===== src/rtl/uart_rx_deserializer.sv =====
// 8N1 UART receiver: synchronises rx, times each bit from the start edge and
// emits one-cycle rxReady / framing_error pulses alongside the received byte.
module uart_rx_deserializer #(
    parameter int CLKS_PER_BIT = 434
) (
    input  logic       clk,
    input  logic       reset_n,
    input  logic       rx,
    output logic       rxReady,
    output logic [7:0] rxData,
    output logic       framing_error,
    output logic       rx_busy
);

    localparam int TIMER_W = $clog2(CLKS_PER_BIT);

    // The timer is cleared one edge after rx_s falls and is compared before it
    // increments, so it trails the true start-bit time by two cycles.
    localparam logic [TIMER_W-1:0] START_LAST = TIMER_W'(CLKS_PER_BIT / 2 - 2);
    localparam logic [TIMER_W-1:0] BIT_LAST   = TIMER_W'(CLKS_PER_BIT - 1);

    typedef enum logic [2:0] {
        IDLE,
        START,
        DATA,
        STOP,
        BREAK
    } state_t;

    logic               rx_meta;
    logic               rx_s;
    state_t             state_q,     state_d;
    logic [TIMER_W-1:0] timer_q,     timer_d;
    logic [2:0]         bit_cnt_q,   bit_cnt_d;
    logic [7:0]         shift_q,     shift_d;
    logic               stop_done_q, stop_done_d;
    logic               stop_bit_q,  stop_bit_d;
    logic               ready_d;
    logic               ferr_d;
    logic [7:0]         data_d;

    // NOTE: non-blocking assignments make rx_s take the previous rx_meta,
    // giving two real flop stages instead of one collapsed wire.
    always_ff @(posedge clk or negedge reset_n) begin
        if (!reset_n) begin
            rx_meta <= 1'b1;
            rx_s    <= 1'b1;
        end else begin
            rx_meta <= rx;
            rx_s    <= rx_meta;
        end
    end

    always_ff @(posedge clk or negedge reset_n) begin
        if (!reset_n) begin
            state_q       <= IDLE;
            timer_q       <= '0;
            bit_cnt_q     <= '0;
            shift_q       <= '0;
            stop_done_q   <= 1'b0;
            stop_bit_q    <= 1'b0;
            rxReady       <= 1'b0;
            framing_error <= 1'b0;
            rxData        <= '0;
        end else begin
            state_q       <= state_d;
            timer_q       <= timer_d;
            bit_cnt_q     <= bit_cnt_d;
            shift_q       <= shift_d;
            stop_done_q   <= stop_done_d;
            stop_bit_q    <= stop_bit_d;
            rxReady       <= ready_d;
            framing_error <= ferr_d;
            rxData        <= data_d;
        end
    end

    always_comb begin
        // NOTE: every signal gets a default before the case so no path leaves
        // one unassigned, which would otherwise infer a latch.
        state_d     = state_q;
        timer_d     = timer_q + 1'b1;
        bit_cnt_d   = bit_cnt_q;
        shift_d     = shift_q;
        stop_done_d = stop_done_q;
        stop_bit_d  = stop_bit_q;
        ready_d     = 1'b0;
        ferr_d      = 1'b0;
        data_d      = rxData;

        case (state_q)
            IDLE: begin
                timer_d     = '0;
                bit_cnt_d   = '0;
                stop_done_d = 1'b0;
                if (!rx_s) begin
                    state_d = START;
                end
            end

            START: begin
                if (timer_q == START_LAST) begin
                    timer_d = '0;
                    state_d = rx_s ? IDLE : DATA;
                end
            end

            DATA: begin
                if (timer_q == BIT_LAST) begin
                    timer_d   = '0;
                    shift_d   = {rx_s, shift_q[7:1]};
                    bit_cnt_d = bit_cnt_q + 3'd1;
                    if (bit_cnt_q == 3'd7) begin
                        state_d = STOP;
                    end
                end
            end

            STOP: begin
                if (stop_done_q) begin
                    // Outputs land the cycle after the stop mid-sample.
                    timer_d     = '0;
                    stop_done_d = 1'b0;
                    if (stop_bit_q) begin
                        ready_d = 1'b1;
                        data_d  = shift_q;
                        state_d = IDLE;
                    end else begin
                        ferr_d  = 1'b1;
                        state_d = BREAK;
                    end
                end else if (timer_q == BIT_LAST) begin
                    timer_d     = '0;
                    stop_done_d = 1'b1;
                    stop_bit_d  = rx_s;
                end
            end

            BREAK: begin
                timer_d = '0;
                if (rx_s) begin
                    state_d = IDLE;
                end
            end

            default: begin
                state_d = IDLE;
            end
        endcase
    end

    assign rx_busy = (state_q != IDLE);

endmodule


===== config.mk =====
export PLATFORM = asap7
export DESIGN_NAME = uart_rx_deserializer
export DESIGN_NICKNAME = d
export VERILOG_FILES = /design/src/rtl/uart_rx_deserializer.sv
export SDC_FILE = /design/constraint.sdc
export NUM_CORES = 1
export LEC_CHECK = 0
export BUFFER_PORTS_ARGS = -buffer_cell BUFx3_ASAP7_75t_R
export CORE_MARGIN = 1
export CORE_UTILIZATION = 40
export CORNER = WC
export DETAILED_ROUTE_END_ITERATION = 6
export GPL_ROUTABILITY_DRIVEN = 0
export GPL_TIMING_DRIVEN = 0
export PLACE_DENSITY = 0.62
export SYNTH_ARGS = -nofsm -noshare
export SYNTH_HDL_FRONTEND = slang
export SYNTH_SLANG_ARGS = --single-unit

===== constraint.sdc =====
# times in ps, capacitances in fF
create_clock -name clk -period 410 [get_ports clk]
set_input_delay 82 -clock clk [delete_from_list [all_inputs] [get_ports clk]]
set_output_delay 82 -clock clk [all_outputs]
set_load 2 [all_outputs]

; After elaboration in Yosys (flattened, before gate mapping)
; Index checks and enable logic that the tools add are counted.
[op_classes]
n_addsub = 2
multipliers = 0
div_mod_pow = 0
n_lt_le_gt_ge = 0
eq_ne = 13
shift = 0
muxes = 24
n_bitwise = 1
n_reduce_logical = 10
[ops]
columns = operator, n
row1 = case mux 9 bit (4 select lines), 1
row2 = 2-to-1 mux 9 bit, 3
row3 = 2-to-1 mux 3 bit, 8
row4 = case mux 3 bit (5 select lines), 1
row5 = != test 2 bit (second input constant), 6
row6 = adder 9 x 1 -> 9 bit (second input constant), 1
row7 = == test 9 x 8 -> 1 bit (second input constant), 1
row8 = == test 9 bit (second input constant), 1
row9 = 2-to-1 mux 1 bit, 8
row10 = == test 3 x 2 -> 1 bit (second input constant), 2
row11 = == test 3 bit (second input constant), 2
row12 = case mux 3 bit (2 select lines), 1
row13 = AND reduction 3 bit, 2
row14 = AND reduction 6 bit, 1
row15 = AND reduction 2 bit, 2
row16 = nonzero test 2 bit, 2
row17 = adder 3 x 1 -> 3 bit (second input constant), 1
row18 = == test 3 x 1 -> 1 bit (second input constant), 1
row19 = logical NOT 3 bit, 1
row20 = nonzero test 3 bit, 1
row21 = 2-to-1 mux 2 bit, 1
row22 = case mux 1 bit (2 select lines), 1
row23 = OR reduction 2 bit, 1
row24 = NOT 1 bit, 1
[totals]
register_bits = 37
latch_bits = 0
mem_bits_rw = 0
rom_bits = 0
input_bits = 3
output_inout_bits = 11
mem_count = 0

; Longest topological paths before layout
; Gate-level depths: netlist (run 1).
[logic_depth]
depth_word = 4
depth_mapped = 7

; Worst setup path after synthesis (run 1)
; No wires, ideal clock.
[synth_timing]
path_kind = reg-to-reg
startpoint = register timer_q[1]
endpoint = register timer_q[8]
t_arrival_ps = 386.2
setup_slack_ps = -10.1
stages_incl_launch_ff = 6
period_less_slack_ps = 420.1
path_cell_list = DFFASRHQNx1 > OR4x2 > OR3x1 > OR3x1 > XOR2x2 > AND2x2
[synth_between]
elab_chain_len = 4
word_cells_on_any_way = 7
classes_between = add/sub (1) / eq/ne (2) / mux (4)
[synth_lines]
columns = item, line_no
row1 = start: declaration, 33  ; logic [TIMER_W-1:0] timer_q, timer_d;
row2 = start signal: assignment, 67  ; timer_q <= timer_d;
row3 = adder 9 x 1 -> 9 bit / == test 9 bit (equally long branches), "82, 109, 132"
row4 = 2-to-1 mux 9 bit, "109, 132"
row5 = 2-to-1 mux 9 bit, 120  ; if (stop_done_q) begin
row6 = case mux 9 bit (4 select lines) *, 91  ; case (state_q)
row7 = named net timer_d[8], 33
; The timed path passes the listed nets; every way through them passes the cells marked *.
; A chain may end at the register's enable or synchronous reset.

; Worst setup path after layout (run 1)
[layout_timing]
startpoint = register timer_q[3]
endpoint = register timer_q[8]
; Same word-level chain as after synthesis.

==> results of run 1 <==
[placed cells by master (no fill, tap or decap), drive strengths merged, types with 9 or more instances in the layout]
master     instances
AND2              13
AND3               9
AOI21             10
BUF               32
DFFASRHQN         37
INV               23
NAND2             20
OA21              12
OR3               10
TIEHI             37
[what timing repair did]
item | CTS | global route
hold buffers | 1 | 0
setup endpoints to repair | 27 | 12
hold endpoints to repair | 1 | 0
pin swaps | 4 | 5
setup buffers | 8 | 1
cloned | 0 | 1
resized for setup | 3 | 3
[metal layers]
metal  part of all wire, %  wire, um
M2                      42       186
M3                      50       219
M4                     5.0        22
M5                     2.7        12
M6                       0         0
M7                       0         0
[per-stage QoR]
step	power [uW]	cells	area [um2]
after floorplan	52.67	211	28.04
after global placement	54.71	282	30.87
after detailed placement	54.74	282	30.87
after CTS	96.97	298	32.21
after global routing	99.88	299	32.31
final	96.12	299	32.31
[final timing paths]
path	start	to	slack, ps	cells past startpoint
worst max-delay path	timer_q[3]$_DFF_PN0_	timer_q[8]$_DFF_PN0_	-5	5
worst min-delay path	reset_n	rxData[6]$_DFFE_PN0P_	15	1
worst max register to register	timer_q[3]$_DFF_PN0_	timer_q[8]$_DFF_PN0_	-5	5
worst min register to register	rx_meta$_DFF_PN1_	rx_s$_DFF_PN1_	68	1
max in group asynchronous	reset_n	rx_s$_DFF_PN1_	298	1
min in group clk	rx	rx_meta$_DFF_PN1_	17	2
[cells by family after synthesis]
kind of cell	count (synthesis)
AO/OA/AOI/OAI	36
XOR/XNOR	3
other	1
flip-flops	37
buffers and inverters	26
AND/OR/NAND/NOR	72
[state kept, by name, summed over array words and instances, names as in the netlist]
signal,flops
timer_q,9
rxData,8
shift_q,8
bit_cnt_q,3
state_q,3
framing_error,1
rxReady,1
rx_meta,1
rx_s,1
stop_bit_q,1
stop_done_q,1
[area by class of cell]
| class | count | area [um2] |
|---|---|---|
| Inverter | 21 | 0.9331 |
| Sequential cell | 37 | 14.03 |
| Tap cell | 58 | 1.691 |
| Clock buffer | 6 | 0.4374 |
| Buffer | 3 | 0.3208 |
| Multi-Input combinational cell | 112 | 11.23 |
| Fill cell | 344 | 31.11 |
| Timing Repair Buffer | 23 | 1.881 |
| Clock inverter | 2 | 0.1750 |
| Tie cell | 37 | 1.618 |
[power groups by stage]
| stage | combinational, uW | clock (uW) | sequential, uW |
|---|---|---|---|
| 6_report | 4.72 | 42.9 | 48.5 |
| 4_1_cts | 4.67 | 43.8 | 48.5 |
| 2_1_floorplan | 2.50 | 0 | 50.2 |
| 5_1_grt | 5.16 | 46.2 | 48.5 |
| 3_5_place_dp | 4.53 | 0 | 50.2 |
| 3_3_place_gp | 4.51 | 0 | 50.2 |
==> impl_results.md, run 1 <==
- GRT M4 Usage: 1.946%
- Gr busiest metal: M2
- Status: finished, violations left
- Chip Height: 10.13 um
- Ys Warns: 1
- Top delay family on crit path: simple AND/OR/NAND/NOR gates
- M2 usage: approximately an eighth
- Synth area leader: DFFASRHQNx1
- Hold Crit Class: in -> async
- GR M3 Demand/Resource: a little over a tenth
- RSZ-0062 raised after global routing: true
- Largest family of logic cells by synthesized area: simple AND/OR/NAND/NOR gates
- HPWL Detailed: 296.1 um
- Cells after synthesis: roughly 180
- Place WS: -22.80 ps
- Data required, critical path: 465 ps
- Rel. slew slack: 43.18%
- Min setup slack post-route: -5.412 ps
- Switching fraction of total power: 34.36%
- Mapped cell area: between 20 and 30 um2
- Clk sinks: 37
- Simple-Gate Fraction of Synth Area: between 20% and 30%
- CP most frequent cell: OR3x1
- Slowest-stage cell, CP: DFFASRHQNx1
- TritonCTS buffer count: 5
- Clock-pin transition on the worst setup and hold timing paths: ~54 ps
- Failing checks: negative setup slack
- Sequential Power Share: 50.5%
- CP Max Fanout: 4
- # diodes: 0
- GRT Util Overall: ~5.6%
- Share of cells above drive strength 1: 32.37%
- Routed Antenna Nets: 0
- Global-route wire length before repair: 731 um
- Synthesis-to-finish area growth: 22.09%
- DRC Markers: 0
- Sequential cell area fraction in the yosys report: 53.00%
- PortBufs: 13
- Max Slew Vio Count: 0
- Final Util: roughly 50%
- Crit share post-route: 101.3%
- Internal power: 62.73 uW
- Worst Skew: between 8 and 9 ps
- Post-synthesis xor/xnor area fraction: under 10%
- Clock latency on the worst-skew pair: approximately 80 ps
- Pwr/cell area: 2975 nW/um2
- Rows: 29
- Worst endpoint data arrival time: 470 ps
- Die W: between 10 and 15 um
- Starting density of the core: 41.72%
- Buf+Inv Stages, Crit Path: 0
- Cell Chain, Critical Path: OR4x2 > OR3x1 > OR3x1 > XOR2x2 > AND2x2
- Via density: between 5 and 6
- CTS H-Tree Depth: 2
- Die Footprint: 102.7 um2
- Final setup viols: 3
- Count leader, synth: DFFASRHQNx1
- Via count: between 1500 and 2000
- Leak: 0.3632 uW
- Synth area leaders: DFFASRHQNx1 (53%), NAND2x1 (6.6%), OA21x2 (4.6%)
- Synthesized area per cell: 0.1512 um2
- Vias in the first global route: 1627
- Post-synthesis compound-gate area fraction: 14.71%
- Post-route minimum period: around 420 ps
- Share of flip-flops with an asynchronous set or reset: 100.0%
- Largest net degree at the start of global routing: 38
- Crit. End Element: flip-flop
- First-pass iteration count of the detailed router: 2
- CP Launch Type: flip-flop
- Max rail drop VDD: 966.7 uV
- Drt first-iter violations: 16
- Core footprint: 63.42 um2
- CP Class: reg -> reg
- Cell variety after synth: 26
- Combinational share of power: 4.9%
- Max-Cap Viols: 0
- Final hold vios: 0
- FMAX: approximately 2400 MHz
- Routed WL: around 440 um
- Most instantiated cells after synthesis: DFFASRHQNx1 (37), INVx1 (21), NAND2x1 (20)
- Clock root cell: BUFx2
- Fin nets: around 240
- Minimum hold slack: 15.40 ps
- Drt wl/cell: 1.472 um
- Crit-path max cell delay: 121 ps
- Top_reg_cell synth: DFFASRHQNx1
- Global route overflow: 0
- FF+latch count, synth: 37
- Io pins: 14
- Worst-Margin Slew: 181.8 ps
- Clk pwr share: 44.6%
- Post-synthesis adder-cell area fraction: 0%
- Sw power: 33.03 uW
- Setup_tns: -5.841 ps
- CTS tree: built
- CTS max path bufs: 2
- Yosys top cell area share: 53.00%
Power figures use the tool's default switching activity.
==> run 2: changes to the inputs <==
CORE_ASPECT_RATIO = 1.2   (was not set)
REMOVE_ABC_BUFFERS = 1   (was not set)
==> run 2 against run 1 <==
Effect of this change: the flow still finishes with violations (negative setup slack); combinational power about the same; largest cell class unchanged; largest power group is now the clock network; die area increased by 0.15%; clock power increased by 30%.
==> impl_results.md, run 2 (same netlist as run 1, synthesis figures left out) <==
- Hold Crit Class: in -> reg
- Io pins: 14 (unchanged)
- Max FFs per register: 9 (unchanged)
- PortBufs: 13 (unchanged)
- Worst r2r path cells: 6 (+1)
- M2 usage: 11.60% (-1.2 points)
- Max rail drop VDD: 1470 uV (+52%)
- Chip Height: 10.91 um (+7.7%)
- Via count: 1761 (+2.3%)
- HPWL Detailed: 284.5 um (-3.9%)
- Slowest-stage cell, CP: DFFASRHQNx1
- Global-route wire length before repair: 752 um (+2.9%)
- Global route overflow: 0 (unchanged)
- Core footprint: 63.92 um2 (+0.78%)
- Post-route design area: 32.94 um2 (+1.9%)
- Minimum hold slack: 18.28 ps (+2.876 ps)
- First-pass iteration count of the detailed router: 3 (+1)
- Power, Total: 108.9 uW (+13%)
- Cells after DPL: 283 (+0.35%)
- Post-route minimum period: 434.3 ps (+18.92 ps)
- Crit Reg-Reg Startpoint: timer_q[2]$_DFF_PN0_
- CTS tree: built
- Rel. slew slack: 44.35% (+1.2 points)
- GR M3 Demand/Resource: 11.97% (+1.1 points)
- Share of cells above drive strength 1: 32.38% (about the same)
- Data required, critical path: 487 ps (+22 ps)
- TritonCTS buffer count: 5 (unchanged)
- Clock latency on the worst-skew pair: 81 ps (about the same)
- Crit share post-route: 105.9% (+4.6 points)
- Rows: 32 (+10%)
- Max-Cap Viols: 0 (unchanged)
- Die W: 9.425 um (-7.0%)
- Hold EP: rx_meta$_DFF_PN1_
- Failing checks: negative setup slack
- Non-Filler Instances: 308 (+3.0%)
- Worst-Margin Slew: 178.1 ps (-3.746 ps)
- CTS H-Tree Depth: 2 (unchanged)
- FMAX: 2302 MHz (-4.4%)
- Largest net degree at the start of global routing: 38 (unchanged)
- Buf+Inv Stages, Crit Path: 1 (+1)
- Min setup slack post-route: -24.33 ps (-18.92 ps)
- Worst endpoint data arrival time: 511 ps (+41 ps)
- Top delay family on crit path: simple AND/OR/NAND/NOR gates
- Worst reg-to-reg setup slack: -24 ps (-19 ps)
- Final Util: 51.53% (+0.59 points)
- CP Class: reg -> reg
- Regs by FF count: timer_q x9, rxData x8, shift_q x8
- Min-Delay Path Depth: 2
- Leak: 0.3696 uW (+1.8%)
- Hold_sp: rx
- Vias in the first global route: 1695 (+4.2%)
- GRT Util Overall: 5.581% (-0.065 points)
- Crit-path max cell delay: 118 ps (-3 ps)
- Cell Chain, Critical Path: BUFx3 > OR4x1 > OR5x1 > AO21x1 > AO21x2 > AND2x2
- DRC Markers: 0 (unchanged)
- Clock root cell: BUFx2
- Worst Skew: 10.61 ps (+2.315 ps)
- Crit. End Element: flip-flop
- # diodes: 0 (unchanged)
- Clk sinks: 37 (unchanged)
- Starting density of the core: 41.40% (-0.32 points)
- Drt wl/cell: 1.425 um (-3.1%)
- Routed WL: 439 um (-0.23%)
- Gr busiest metal: M3
- Largest Register: timer_q
- Cell Area, Placed: 30.52 um2 (-1.1%)
- Fin nets: 246 (+1.2%)
- Die Footprint: 102.8 um2 (+0.15%)
- RR Endpoint: timer_q[8]$_DFF_PN0_
- Max Slew Vio Count: 0 (unchanged)
- Final hold vios: 0 (unchanged)
- CP Launch Type: flip-flop
- CTS max path bufs: 2 (unchanged)
- Most frequent cells in the layout: DFFASRHQNx1 (37), TIEHIx1 (37), INVx1 (21)
- CP Max Fanout: 5 (+1)
- Clock-pin transition on the worst setup and hold timing paths: 62 ps (+8 ps)
- RSZ-0062 raised after global routing: true
- Synthesis-to-finish area growth: 24.46%
- Pwr/cell area: 3306 nW/um2 (+11%)
- Routed Antenna Nets: 0 (unchanged)
- Status: finished, violations left
- GRT M4 Usage: 1.852% (-0.095 points)
- Via density: 5.718 (-0.67%)
- Drt first-iter violations: 26 (+10)
- Final setup viols: 21 (+18)
==> run 2: what timing repair did <==
action | 4_1_cts | 5_1_grt
hold buffers | 1 | 0
pin swaps | 9 | 5
setup buffers | 9 | 5
endpoints found under the setup margin | 28 | 23
hold endpoints to repair | 1 | 0
cloned | 2 | 0
resized for setup | 4 | 2
==> run 2: worst max path at each step <==
stage	startpoint	endpoint	slack [ps]	depth (start not counted)
4_1_cts	timer_q[1]$_DFF_PN0_	timer_q[8]$_DFF_PN0_	-33	5
3_3_place_gp	state_q[2]$_DFFE_PN0P_	rxData[1]$_DFFE_PN0P_	-42	4
2_1_floorplan	timer_q[0]$_DFF_PN0_	timer_q[8]$_DFF_PN0_	-18	5
6_report	timer_q[2]$_DFF_PN0_	timer_q[8]$_DFF_PN0_	-24	6
3_5_place_dp	state_q[2]$_DFFE_PN0P_	rxData[1]$_DFFE_PN0P_	-40	4
5_1_grt	timer_q[2]$_DFF_PN0_	timer_q[8]$_DFF_PN0_	-30	6
==> run 2: power by group <==
group / internal (uW) / leakage (uW) / switching [uW] / total (uW)
Sequential: 48.2 / 0.0717 / 0.231 / 48.5
Clock: 26.8 / 0.0146 / 28.9 / 55.7
Combinational: 0.714 / 0.283 / 3.70 / 4.70
==> run 2: area by class of cell <==
type	count	area (um2)
inverters	21	0.9185
clock inverters	1	0.08748
tie cells	37	1.618
clock buffers	7	0.7727
well taps	64	1.866
flip-flops and latches	37	14.03
fillers	368	30.98
multi-input cells	113	11.39
repair buffers	28	2.260
==> run 2: worst register-to-register path, stage delays in order (launching register included) <==
cell         delay (ps)
DFFASRHQNx1         118
BUFx3                44
OR4x1                57
OR5x1                79
AO21x1               46
AO21x2               50
AND2x2               36
==> run 2: stage by stage <==
step	TNS, ps	setup slack, ps
floorplan	-18.43	-18.43
finish	-246.0	-24.33
detailed placement	-638.8	-40.21
CTS	-120.2	-33.28
global placement	-596.0	-42.12
global route	-349.9	-29.59
==> run 2: per-layer routing <==
layer	vias up	share of wire (%)	routed length, um
M7	-	0	0
M4	11	6.2	27
M1	680	-	-
M2	1015	37	162
M6	0	0	0
M5	0	2.3	10
M3	55	54	239
